==> config.mk <==
export PLATFORM = ihp-sg13g2
export DESIGN_NAME = sig_period_monitor_flat
export DESIGN_NICKNAME = d
export VERILOG_FILES = /design/src/rtl/sig_period_monitor_if.sv /design/src/rtl/sig_period_monitor.sv /design/src/flat_wrapper.sv
export SDC_FILE = /design/constraint.sdc
export NUM_CORES = 1
export LEC_CHECK = 0
export BUFFER_PORTS_ARGS = -buffer_cell sg13g2_buf_2
export CORE_AREA = 20 20 110 113
export DETAILED_ROUTE_END_ITERATION = 7
export DIE_AREA = 0 0 130 133
export GPL_ROUTABILITY_DRIVEN = 0
export GPL_TIMING_DRIVEN = 0
export PLACE_DENSITY_LB_ADDON = 0.12
export SLEW_MARGIN = 40
export SYNTH_ARGS = -nofsm -noshare
export SYNTH_HDL_FRONTEND = slang
export SYNTH_SLANG_ARGS = --single-unit
==> constraint.sdc <==
create_clock -name clk -period 1.1 [get_ports clk]
set_input_delay 0.165 -clock clk [delete_from_list [all_inputs] [get_ports clk]]
set_output_delay 0.165 -clock clk [all_outputs]
set_load 0.02 [all_outputs]
==> src/rtl/sig_period_monitor_if.sv <==
// Bundle of the oscillator pulse input and the period/fault reporting outputs.
// master: the monitor itself. slave: the consumer/driver side.
interface sig_period_monitor_if #(
  parameter int PW = 16
);
  logic          sig_in;
  logic [PW-1:0] period_out;
  logic          period_valid;
  logic          fault;
  logic [1:0]    fault_code;
  logic [7:0]    pulse_cnt;

  modport master (
    input  sig_in,
    output period_out, period_valid, fault, fault_code, pulse_cnt
  );

  modport slave (
    output sig_in,
    input  period_out, period_valid, fault, fault_code, pulse_cnt
  );
endinterface

==> src/rtl/sig_period_monitor.sv <==
// Rising-edge period monitor for the oscillator's sig output.
// Measures cycles between rises and flags short / long / timeout against
// EXP_PERIOD +/- TOL.
// Optional macro PERIOD_MON_STICKY_FAULT_EN: faults latch until rst.
// Without it, fault is a one-cycle pulse and monitoring resumes at once.
module sig_period_monitor #(
  parameter int EXP_PERIOD = 35002,
  parameter int TOL        = 0,
  parameter int PW         = 16
) (
  input logic clk,
  input logic rst,
  sig_period_monitor_if.master mon
);

  typedef enum logic [1:0] {ARMED, MEAS, FAULT} state_e;

  localparam int            SHORT_MIN_I = (EXP_PERIOD > TOL) ? EXP_PERIOD - TOL : 0;
  localparam logic [PW-1:0] SHORT_MIN   = PW'(SHORT_MIN_I);
  localparam logic [PW-1:0] HI_LIM      = PW'(EXP_PERIOD + TOL);
  localparam logic [PW-1:0] TMO_LIM     = PW'(EXP_PERIOD + TOL + 1);

  localparam logic [1:0] CODE_SHORT = 2'b01;
  localparam logic [1:0] CODE_LONG  = 2'b10;
  localparam logic [1:0] CODE_TMO   = 2'b11;

  state_e        state_q, state_d;
  logic          sig_dly_q, sig_dly_d;
  logic [PW-1:0] cnt_q, cnt_d;
  logic [PW-1:0] period_q, period_d;
  logic          valid_q, valid_d;
  logic          fault_q, fault_d;
  logic [1:0]    code_q, code_d;
  logic [7:0]    pulse_q, pulse_d;

  logic          rise;
  logic          evt;
  logic [1:0]    evt_code;

  // Edge detect and fault-event decode for the current cycle.
  // A long period implies the counter has hit the timeout limit, so the
  // timeout test is ordered first and wins.
  always_comb begin
    rise     = mon.sig_in & ~sig_dly_q;
    evt      = 1'b0;
    evt_code = 2'b00;
    case (state_q)
      ARMED: begin
        if (!rise && cnt_q >= TMO_LIM) begin
          evt      = 1'b1;
          evt_code = CODE_TMO;
        end
      end
      MEAS: begin
        if (cnt_q >= TMO_LIM) begin
          evt      = 1'b1;
          evt_code = CODE_TMO;
        end else if (rise && cnt_q > HI_LIM) begin
          evt      = 1'b1;
          evt_code = CODE_LONG;
        end else if (rise && cnt_q < SHORT_MIN) begin
          evt      = 1'b1;
          evt_code = CODE_SHORT;
        end
      end
      default: ;
    endcase
  end

  // Next-state logic.
  always_comb begin
    state_d = state_q;
    case (state_q)
      ARMED: begin
`ifdef PERIOD_MON_STICKY_FAULT_EN
        if (evt)       state_d = FAULT;
        else if (rise) state_d = MEAS;
`else
        if (!evt && rise) state_d = MEAS;
`endif
      end
      MEAS: begin
`ifdef PERIOD_MON_STICKY_FAULT_EN
        if (evt) state_d = FAULT;
`else
        if (evt && evt_code == CODE_TMO) state_d = ARMED;
`endif
      end
`ifdef PERIOD_MON_STICKY_FAULT_EN
      FAULT:   state_d = FAULT;
`else
      FAULT:   state_d = ARMED;
`endif
      default: state_d = ARMED;
    endcase
  end

  // Datapath and output register inputs.
  always_comb begin
    sig_dly_d = mon.sig_in;
    pulse_d   = (rise && pulse_q != '1) ? pulse_q + 8'd1 : pulse_q;

    if (rise)              cnt_d = PW'(1);
    else if (cnt_q == '1)  cnt_d = cnt_q;
    else                   cnt_d = cnt_q + PW'(1);
`ifndef PERIOD_MON_STICKY_FAULT_EN
    // A timeout discards any coincident rise: the monitor re-arms from zero.
    if (evt && evt_code == CODE_TMO) cnt_d = '0;
`endif

    valid_d  = (state_q == MEAS) && rise;
    period_d = valid_d ? cnt_q : period_q;
    code_d   = evt ? evt_code : code_q;
`ifdef PERIOD_MON_STICKY_FAULT_EN
    fault_d  = fault_q | evt;
`else
    fault_d  = evt;
`endif
  end

  // State and output registers, synchronous active-high reset.
  always_ff @(posedge clk) begin
    if (rst) begin
      state_q   <= ARMED;
      sig_dly_q <= 1'b0;
      cnt_q     <= '0;
      period_q  <= '0;
      valid_q   <= 1'b0;
      fault_q   <= 1'b0;
      code_q    <= 2'b00;
      pulse_q   <= '0;
    end else begin
      state_q   <= state_d;
      sig_dly_q <= sig_dly_d;
      cnt_q     <= cnt_d;
      period_q  <= period_d;
      valid_q   <= valid_d;
      fault_q   <= fault_d;
      code_q    <= code_d;
      pulse_q   <= pulse_d;
    end
  end

  assign mon.period_out   = period_q;
  assign mon.period_valid = valid_q;
  assign mon.fault        = fault_q;
  assign mon.fault_code   = code_q;
  assign mon.pulse_cnt    = pulse_q;

endmodule

==> src/flat_wrapper.sv <==
// flat-port wrapper written by rule: the top's interface ports become plain ports
module sig_period_monitor_flat 
#(
  parameter int EXP_PERIOD = 35002,
  parameter int TOL        = 0,
  parameter int PW         = 16
)
  (clk, rst, mon_sig_in, mon_period_out, mon_period_valid, mon_fault, mon_fault_code, mon_pulse_cnt);
  sig_period_monitor_if #(.PW(PW)) mon_i ();
  input logic clk;
  input logic rst;
  input wire logic [$bits(mon_i.sig_in)-1:0] mon_sig_in;
  output wire logic [$bits(mon_i.period_out)-1:0] mon_period_out;
  output wire logic [$bits(mon_i.period_valid)-1:0] mon_period_valid;
  output wire logic [$bits(mon_i.fault)-1:0] mon_fault;
  output wire logic [$bits(mon_i.fault_code)-1:0] mon_fault_code;
  output wire logic [$bits(mon_i.pulse_cnt)-1:0] mon_pulse_cnt;
  assign mon_i.sig_in = mon_sig_in;
  assign mon_period_out = mon_i.period_out;
  assign mon_period_valid = mon_i.period_valid;
  assign mon_fault = mon_i.fault;
  assign mon_fault_code = mon_i.fault_code;
  assign mon_pulse_cnt = mon_i.pulse_cnt;
  sig_period_monitor #(.EXP_PERIOD(EXP_PERIOD), .TOL(TOL), .PW(PW)) u_core (.clk(clk), .rst(rst), .mon(mon_i));
endmodule
==> results of run 1 <==
==> per-layer routing <==
layer	global-route usage	wire, microns
Metal2	0.168	4220
Metal3	0.0912	3120
Metal4	0	307
Metal5	0	0
==> flip-flops by register name, indices dropped and copies added (netlist names) <==
signal and count:
u_core.mon.fault_code 2, u_core.sig_dly_q 1, u_core.mon.period_out 16, u_core.state_q 1, u_core.mon.fault 1, u_core.mon.period_valid 1, u_core.mon.pulse_cnt 8, u_core.cnt_q 16
==> worst max-delay path, delay by kind of cell (launching register included) <==
family | cells | cell delay, ns
AOI/OAI and AO/OA | 3 | 0.32
DFF | 1 | 0.23
and+or+nand+nor | 2 | 0.26
buffers and inverters | 3 | 0.24
==> cell families (layout without fill, tap and decap cells) <==
group / Yosys count / in the layout / synth area share
AO/OA/AOI/OAI: 40 / 40 / 0.0932
XOR/XNOR: 8 / 8 / 0.0290
buffers and inverters: 18 / 105 / 0.0421
flip-flops: 46 / 46 / 0.562
multiplexers: 3 / 3 / 0.0140
other: 1 / 46 / 0.00181
AND/OR/NAND/NOR: 114 / 114 / 0.258
==> cell usage after synthesis, drive strengths merged, types with 2 or more instances <==
library cell and number:
xnor2 7, nor2b 7, nand2b 2, and3 4, and4 2, inv 9
dfrbpq 46, or2 2, a21oi 30, nand2 43, and2 3, mux2 3
nor4 2, buf 9, nor3 15, nor2 19, nand4 5, nand3 6
o21ai 7, or3 4
==> through the flow <==
stage,std cells,TNS [ns]
5_1_grt,362,-2.38
6_report,362,-1.00
3_3_place_gp,304,-2.73
2_1_floorplan,275,0
4_1_cts,347,-0.618
3_5_place_dp,310,-5.70
==> repair_timing <==
| item | CTS | global route |
|---|---|---|
| pin swaps | 18 | 13 |
| gates resized for setup | 22 | 17 |
| setup buffers | 25 | 16 |
| cloned | 0 | 0 |
| endpoints found under the setup margin | 29 | 33 |
==> path summary, 6_finish.rpt <==
kind	start	end
max	u_core.cnt_q[2]$_SDFFE_PP0N_	u_core.cnt_q[1]$_SDFFE_PP0N_
min	rst	u_core.mon.pulse_cnt[5]$_SDFFE_PP0P_
max reg2reg	u_core.cnt_q[2]$_SDFFE_PP0N_	u_core.cnt_q[1]$_SDFFE_PP0N_
min reg2reg	u_core.mon.period_out[0]$_SDFFE_PP0P_	u_core.mon.period_out[0]$_SDFFE_PP0P_
==> cell type report <==
class / count / share of cell area
plain buffers: 8 / 0.0212
clock buffers: 12 / 0.0288
clock inverters: 2 / 0.00205
inverters: 9 / 0.00924
multi-input cells: 165 / 0.315
flip-flops and latches: 46 / 0.430
tie cells: 46 / 0.0630
repair buffers: 74 / 0.130
==> power groups by stage <==
stage	Sequential [mW]	Clock (mW)	Combinational, mW
floorplan	2.33	0	0.0848
global placement	2.33	0	0.117
detailed placement	2.33	0	0.124
CTS	2.30	0.735	0.149
global route	2.30	0.796	0.182
finish	2.30	0.704	0.165
==> qor.csv, run 1 <==
stage,metric,value,unit
power,p_comb_frac,0.052,
clocking,cts_made_buffers,9,
global_routing,grt_max_degree,9,
routing,first_pass_iters,4,
floorplan,rows,23,
clocking,clockBufferDepth,2,
placed_design,port_buffers,29,
sta,hold_slack,0.121,ns
sta,period_share,1.08,
synthesis,synth_top_area_frac,0.562,
placed_design,dpl_worst_slack,-0.464,ns
sta,setup_violations,20,
final_layout,layout_common_cells,"tiehi, buf_1, nand2_1",
global_routing,grt_use_total,0.0621,
clocking,cts_root_buf,buf_4,
floorplan,coreArea,7800,sq um
worst_setup_path,cp_data_arrival_time,1.28,ns
floorplan,start_util,0.514,
final_layout,nets,362,
global_routing,grt_pass1_wl,12100,microns
worst_setup_path,start_kind,register,
sta,fin_ws,-0.0843,ns
worst_setup_path,path_class,register to register,
synthesis,synth_flop_cell,dfrbpq_1,
sta,fin_skew,0.00375,ns
routing,wire_per_inst,21.1,microns
routing,drtIter0Drc,72,
worst_setup_path,critical_path.max_stage_delay,0.23,ns
worst_setup_path,worst_r2r_path_depth,8,
floorplan,dieArea,17300,sq um
clocking,htreeDepth,3,
sta,rsz0062_at_grt,yes,
final_layout,ff_latch_area,2280,sq um
final_layout,utilization,0.679,
synthesis,syn_area,4010,sq um
hold_path,whs_path_depth,2,
synthesis,ys_seq_area_frac,0.562,
power,ir_worst_vdd,0.00507,V
sta,fmax,0.844,GHz
synthesis,synthTopCellsByArea,"dfrbpq_1, nand2_1, a21oi_1",
power,power,3.17,mW
power,intPower,2.70,mW
sta,worst_pin_slew,0.198,ns
clocking,clock_sinks,46,
clocking,cts_tree,done,
worst_setup_path,cp_common_cell,buf_16,
floorplan,die_y,133,microns
synthesis,synth-seq-cells,46,
power,switching_power,474,uW
global_routing,grt_antenna_before_repair,0,
final_layout,drive_gt1_frac,0.271,
routing,vias_per_cell,5.23,
worst_setup_path,crit_fanout,8,
sta,report.final.hold_viol_count,0,
worst_setup_path,slowest_stage,dfrbpq_1,
routing,drc_errors,0,
final_layout,diodes,0,
floorplan,nWellTaps,0,
routing,wirelength,7650,microns
power,power.share.clock,0.222,
synthesis,yosys.cell_types.count,31,
final_layout,nFillCells,379,
sta,min_period,1.18,ns
synthesis,avgSynthCellArea,17.4,sq um
routing,drtAntennaViolNets,0,
outcome,status,finished with violations,
worst_setup_path,crit_chain,"a21o_1, a21oi_1, o21ai_1, or3_1, buf_8, buf_16, buf_16, nor3_2",
power,power_per_cell_area,598,nW/um^2
final_layout,final_area,5300,sq um
global_routing,grt_pass1_vias,1927,
synthesis,yosys.area.top_type,dfrbpq_1,
power,power_frac_seq,0.726,
power,swShare,0.149,
synthesis,synth_cells,230,
outcome,failed_checks,negative setup slack,
worst_setup_path,required,1.20,ns
placed_design,placed_area,4650,sq um
final_layout,area_growth_syn_to_layout,32.2,%
placed_design,dp_hpwl,5240,microns
synthesis,yosys_warnings,1,
sta,max-slew-margin-rel,0.921,
floorplan,pin_count,31,
sta,drv_slew,0,
routing,vias,1894,
clocking,worstSkewPairLatency,0.22,ns
power,p_leak,184,nW
hold_path,min_path_type,input port to register,
worst_setup_path,cp-end-kind,register,
global_routing,grt-ovfl-total,0,
final_layout,final_common_cell,tiehi,
worst_setup_path,rrSetupSlack,-0.08,ns
sta,drv_fanout,0,
clocking,ctsHoldBuffers,0,
floorplan,die_x,130,microns
clocking,path_clk_slew,0.05,ns
final_layout,multiInputGateArea,1670,sq um
run,max_cap_violations,0,
No activity file was read; power rests on OpenSTA's default activity.
==> run 2: changes to the inputs <==
==> constraint.sdc (replaced) <==
create_clock -name clk -period 1.1 [get_ports clk]
set_input_delay 0.055 -clock clk [delete_from_list [all_inputs] [get_ports clk]]
set_output_delay 0.055 -clock clk [all_outputs]
set_load 0.02 [all_outputs]
==> run 2 against run 1 <==
Net effect:
- the flow still finishes with violations (negative setup slack)
- fmax increased by 0.26%
- via count increased by 0.42%
- die area unchanged
- design area increased by 0.62%
- setup slack improved by 0.0030 ns
- sequential cell count unchanged
- cell count increased by 0.55%
- sequential share of layout area decreased by 0.26 points
- core utilization increased by 0.42 points
- global-route usage about the same
- clock-buffer cell count unchanged
- highest routed layer unchanged
==> qor.csv, run 2 (synthesis results as in run 1) <==
stage,metric,value,unit,change
outcome,status,finished with violations,,
outcome,failed_checks,negative setup slack,,
floorplan,die_y,133,microns,unchanged
routing,wire_per_inst,21.0,microns,-0.43%
clocking,clockBufferDepth,2,,unchanged
clocking,cts_tree,done,,
placed_design,dp_hpwl,5240,microns,unchanged
sta,drv_fanout,0,,unchanged
sta,drv_slew,0,,unchanged
floorplan,nWellTaps,0,,unchanged
power,swShare,0.151,,+0.00173
power,p_comb_frac,0.053,,about the same
floorplan,coreArea,7800,sq um,unchanged
global_routing,grt_pass1_vias,1931,,+0.21%
sta,report.final.hold_viol_count,0,,unchanged
power,power_frac_seq,0.723,,-0.003
clocking,path_clk_slew,0.05,ns,about the same
sta,worst_pin_slew,0.204,ns,+0.00532 ns
final_layout,final_common_cell,tiehi,,
routing,drtIter0Drc,86,,+19%
sta,fin_ws,-0.0812,ns,+0.00303 ns
sta,fin_skew,0.00377,ns,+0.0000187 ns
final_layout,diodes,0,,unchanged
routing,first_pass_iters,4,,unchanged
power,p_leak,182,nW,-0.86%
global_routing,grt_pass1_wl,12100,microns,+0.12%
routing,drc_errors,0,,unchanged
sta,min_period,1.18,ns,-0.00303 ns
sta,max-slew-margin-rel,0.919,,-0.00212
global_routing,grt-ovfl-total,0,,unchanged
clocking,clock_sinks,46,,unchanged
final_layout,nets,364,,+0.55%
power,switching_power,481,uW,+1.5%
power,ir_worst_vdd,0.00508,V,+0.21%
run,max_cap_violations,0,,unchanged
hold_path,min_path_type,input port to register,,
worst_setup_path,cp_data_arrival_time,1.28,ns,about the same
sta,setup_violations,19,,-5.0%
final_layout,utilization,0.683,,+0.00418
global_routing,grt_use_total,0.0622,,about the same
floorplan,die_x,130,microns,unchanged
floorplan,rows,23,,unchanged
final_layout,layout_common_cells,"tiehi, buf_1, nand2_1",,
worst_setup_path,worst_r2r_path_depth,8,,unchanged
worst_setup_path,cp-end-kind,register,,
final_layout,fin_cells,364,,+0.55%
clocking,cts_made_buffers,9,,unchanged
floorplan,start_util,0.514,,unchanged
clocking,cts_root_buf,buf_4,,
clocking,htreeDepth,3,,unchanged
routing,vias,1902,,+0.42%
final_layout,drive_gt1_frac,0.269,,-0.00149
worst_setup_path,crit_fanout,8,,unchanged
global_routing,grt_antenna_before_repair,0,,unchanged
placed_design,dpl_worst_slack,-0.464,ns,unchanged
clocking,worstSkewPairLatency,0.22,ns,about the same
floorplan,dieArea,17300,sq um,unchanged
routing,wirelength,7660,microns,+0.12%
worst_setup_path,start_kind,register,,
sta,fmax,0.847,GHz,+0.26%
worst_setup_path,required,1.20,ns,about the same
hold_path,whs_path_depth,4,,+2
power,power_per_cell_area,596,nW/um^2,-0.28%
placed_design,dp_cells,310,,unchanged
routing,vias_per_cell,5.23,,-0.13%
routing,drtAntennaViolNets,0,,unchanged
sta,period_share,1.07,,-0.00276
sta,rsz0062_at_grt,yes,,
placed_design,port_buffers,29,,unchanged
floorplan,pin_count,31,,unchanged
global_routing,grt_max_degree,9,,unchanged
worst_setup_path,path_class,register to register,,
power,power,3.18,mW,+0.34%
final_layout,area_growth_syn_to_layout,33.0,%,
power,power.share.clock,0.224,,+0.002
power,intPower,2.70,mW,+0.13%
-- run 2: cell count changes in the layout (fill, tap and decap cells not counted), sizes merged --
cell | previous run | this run
dlygate4sd3 | 0 | 2
-- run 2: area by class of cell --
| class | count | area (sq um) |
|---|---|---|
| clock buffers | 12 | 152 |
| fillers | 378 | 2470 |
| plain buffers | 8 | 112 |
| tie cells | 46 | 334 |
| clock inverters | 2 | 10.9 |
| flip-flops and latches | 46 | 2280 |
| inverters | 9 | 49.0 |
| multi-input cells | 165 | 1670 |
| repair buffers | 76 | 722 |
-- run 2: final timing paths --
check                                                            from                                     to  slack [ns]
worst min register to register  u_core.mon.period_out[0]$_SDFFE_PP0P_  u_core.mon.period_out[0]$_SDFFE_PP0P_        0.30
worst min-delay path                                       mon_sig_in           u_core.cnt_q[0]$_SDFFE_PP0P_        0.19
worst max register to register          u_core.cnt_q[13]$_SDFFE_PP0N_           u_core.cnt_q[1]$_SDFFE_PP0N_       -0.08
worst max-delay path                    u_core.cnt_q[13]$_SDFFE_PP0N_           u_core.cnt_q[1]$_SDFFE_PP0N_       -0.08
-- run 2: routing by layer --
layer	global-route usage	wire length, microns
Metal2	0.168	4360
Metal3	0.0914	3100
Metal4	0	196
Metal5	0	0
-- run 2: through the flow --
stage	TNS, ns	instance area [sq um]	hold slack [ns]
2_1_floorplan	0	4340	0.163
3_3_place_gp	-2.02	4600	0.242
3_5_place_dp	-5.01	4650	0.242
4_1_cts	-0.618	5140	0.00277
5_1_grt	-2.38	5330	0.191
6_report	-0.976	5330	0.187
-- run 2: worst max-delay path, stage by stage (launching register included) --
cell and delay, ns:
dfrbpq_2 0.19, or3_1 0.15, a22oi_1 0.11, o21ai_1 0.10, or3_1 0.18, buf_8 0.09
buf_16 0.07, buf_16 0.08, nor3_2 0.08
-- run 2: power by group through the flow --
stage	clock (mW)	combinational [mW]	sequential, mW
floorplan	0	0.0848	2.33
global route	0.796	0.186	2.30
detailed placement	0	0.124	2.33
global placement	0	0.117	2.33
CTS	0.735	0.151	2.30
finish	0.711	0.170	2.30
-- run 2: what timing repair did --
item / in CTS / in global routing
endpoints found under the setup margin: 29 / 33
hold buffers: 1 / 1
pin swaps: 18 / 13
endpoints found under the hold margin: 1 / 1
setup buffers: 25 / 16
resized for setup: 22 / 17
==> run 3: changes to the inputs <==
Settings changed: ABC_CLOCK_PERIOD_IN_PS from default to 1100, CORE_AREA 20 20 110 113 to 18 18 108 111, DIE_AREA 0 0 130 133 to 0 0 126 129.
==> run 3 against run 2 <==
Net effect:
- the run still ends with negative setup slack unresolved
- non-clock buffer count up 13
- sequential power about the same
- global-route usage up 0.24 points
- core utilization down 1.9 points
- clock skew up 0.0029 ns
- critical endpoint unchanged
==> qor.csv, run 3 (synthesis results as in run 1) <==
stage,metric,value,unit,change
sta,rsz0062_at_grt,yes,,
worst_setup_path,cp-end-kind,register,,
global_routing,grt-ovfl-total,0,,unchanged
worst_setup_path,path_class,register to register,,
global_routing,grt_pass1_vias,1850,,-4.2%
final_layout,nets,377,,+3.6%
clocking,cts_tree,done,,
sta,fmax,0.874,GHz,+3.2%
worst_setup_path,cp_data_arrival_time,1.26,ns,-0.02 ns
routing,drc_errors,0,,unchanged
sta,fin_skew,0.00667,ns,+0.00290 ns
sta,setup_violations,14,,-5
final_layout,final_common_cell,buf_1,,
power,power_per_cell_area,588,nW/um^2,-1.4%
outcome,status,finished with violations,,
routing,drtIter0Drc,107,,+24%
floorplan,pin_count,31,,unchanged
global_routing,grt_pass1_wl,11200,microns,-7.2%
run,max_cap_violations,0,,unchanged
floorplan,die_x,126,microns,-3.1%
worst_setup_path,required,1.21,ns,about the same
clocking,clock_sinks,46,,unchanged
placed_design,dp_hpwl,5070,microns,-3.3%
sta,worst_pin_slew,0.215,ns,+0.0108 ns
routing,wirelength,7470,microns,-2.4%
floorplan,coreArea,8140,sq um,+4.3%
final_layout,area_growth_syn_to_layout,34.9,%,
routing,drtAntennaViolNets,0,,unchanged
sta,period_share,1.04,,-0.0335
clocking,worstSkewPairLatency,0.24,ns,+0.02 ns
routing,vias_per_cell,5.02,,-3.9%
floorplan,nWellTaps,0,,unchanged
hold_path,min_path_type,input port to register,,
sta,tns,-0.487,ns,+0.490 ns
routing,first_pass_iters,4,,unchanged
final_layout,final_area,5410,sq um,+1.4%
final_layout,fin_cells,377,,+3.6%
global_routing,grt_antenna_before_repair,0,,unchanged
clocking,clockBufferDepth,2,,unchanged
worst_setup_path,crit_fanout,8,,unchanged
final_layout,drive_gt1_frac,0.276,,+0.00663
floorplan,start_util,0.492,,-0.0214
sta,min_period,1.14,ns,-0.0369 ns
routing,vias,1894,,-0.42%
clocking,htreeDepth,3,,unchanged
placed_design,placed_area,4650,sq um,unchanged
sta,report.final.hold_viol_count,0,,unchanged
clocking,cts_made_buffers,9,,unchanged
sta,drv_slew,0,,unchanged
global_routing,grt_use_total,0.0646,,+0.00244
placed_design,port_buffers,29,,unchanged
final_layout,diodes,0,,unchanged
sta,hold_slack,0.257,ns,+0.0708 ns
sta,fin_ws,-0.0444,ns,+0.0369 ns
clocking,cts_root_buf,buf_4,,
power,p_leak,197,nW,+7.9%
sta,drv_fanout,0,,unchanged
routing,wire_per_inst,19.8,microns,-5.8%
floorplan,dieArea,16300,sq um,-6.0%
floorplan,rows,24,,+4.3%
outcome,failed_checks,negative setup slack,,
final_layout,layout_common_cells,"buf_1, tiehi, nand2_1, buf_2, a21oi_1",,
floorplan,die_y,129,microns,-3.0%
placed_design,dp_cells,310,,unchanged
clocking,path_clk_slew,0.05,ns,about the same
worst_setup_path,start_kind,register,,
power,ir_worst_vdd,0.00585,V,+15%
global_routing,grt_max_degree,9,,unchanged
sta,max-slew-margin-rel,0.914,,-0.00432
run 3: cell count changes in the layout (fill, tap and decap cells not counted), moves of 2 or more:
cell,change
a21oi_1,+2
a21oi_2,-2
buf_1,+11
buf_2,+3
buf_8,-2
dfrbpq_1,-4
dfrbpq_2,+4
run 3: what timing repair did:
item,4_1_cts,5_1_grt
setup endpoints to repair,29,36
hold buffers,1,1
resized for setup,22,20
endpoints found under the hold margin,1,1
setup buffers,19,35
pin swaps,11,18
run 3: where the power goes:
group	total, mW	switching [mW]	internal (mW)
Clock	0.714	0.377	0.337
Combinational	0.165	0.0937	0.0714
Sequential	2.30	0.0137	2.29
Total	3.18	0.484	2.70
run 3: cell type report:
cell class                      instances  area, sq um
Fill cell                             415         2730
Sequential cell                        46         2290
Multi-Input combinational cell        165         1670
Timing Repair Buffer                   89          797
Tie cell                               46          334
Clock buffer                           12          152
Buffer                                  8          112
Inverter                                9         49.0
Clock inverter                          2         10.9
run 3: critical path: stages (launching register included):
cell and delay [ns]:
dfrbpq_2 0.20, or3_1 0.16, a22oi_1 0.09, o21ai_1 0.08
or3_1 0.18, buf_8 0.09, buf_16 0.07, buf_16 0.08
nor3_2 0.08
run 3: per-layer routing:
layer / global-route usage / wire (microns) / vias to the layer above
Metal3: 0.0931 / 3020 / 17
Metal2: 0.177 / 4400 / 809
Metal5: 0 / 0 / -
Metal1: - / - / 1068
Metal4: 0 / 48 / 0
run 3: path summary, 6_finish.rpt:
| path | from | to | slack (ns) | cells after the start |
|---|---|---|---|---|
| setup / recovery | u_core.cnt_q[9]$_SDFFE_PP0N_ | u_core.cnt_q[1]$_SDFFE_PP0N_ | -0.04 | 8 |
| hold / removal | mon_sig_in | u_core.cnt_q[0]$_SDFFE_PP0P_ | 0.26 | 5 |
| setup reg to reg | u_core.cnt_q[9]$_SDFFE_PP0N_ | u_core.cnt_q[1]$_SDFFE_PP0N_ | -0.04 | 8 |
| hold reg to reg | u_core.mon.period_out[1]$_SDFFE_PP0P_ | u_core.mon.period_out[1]$_SDFFE_PP0P_ | 0.30 | 2 |
run 3: stage by stage:
stage                     power (mW)   util  worst slack [ns]
after floorplan                 2.41      -          0.000580
after global placement          2.44  0.565            -0.175
after detailed placement        2.45  0.571            -0.454
after CTS                       3.17  0.623           -0.0519
after global routing            3.29  0.664            -0.102
final                           3.18  0.664           -0.0444
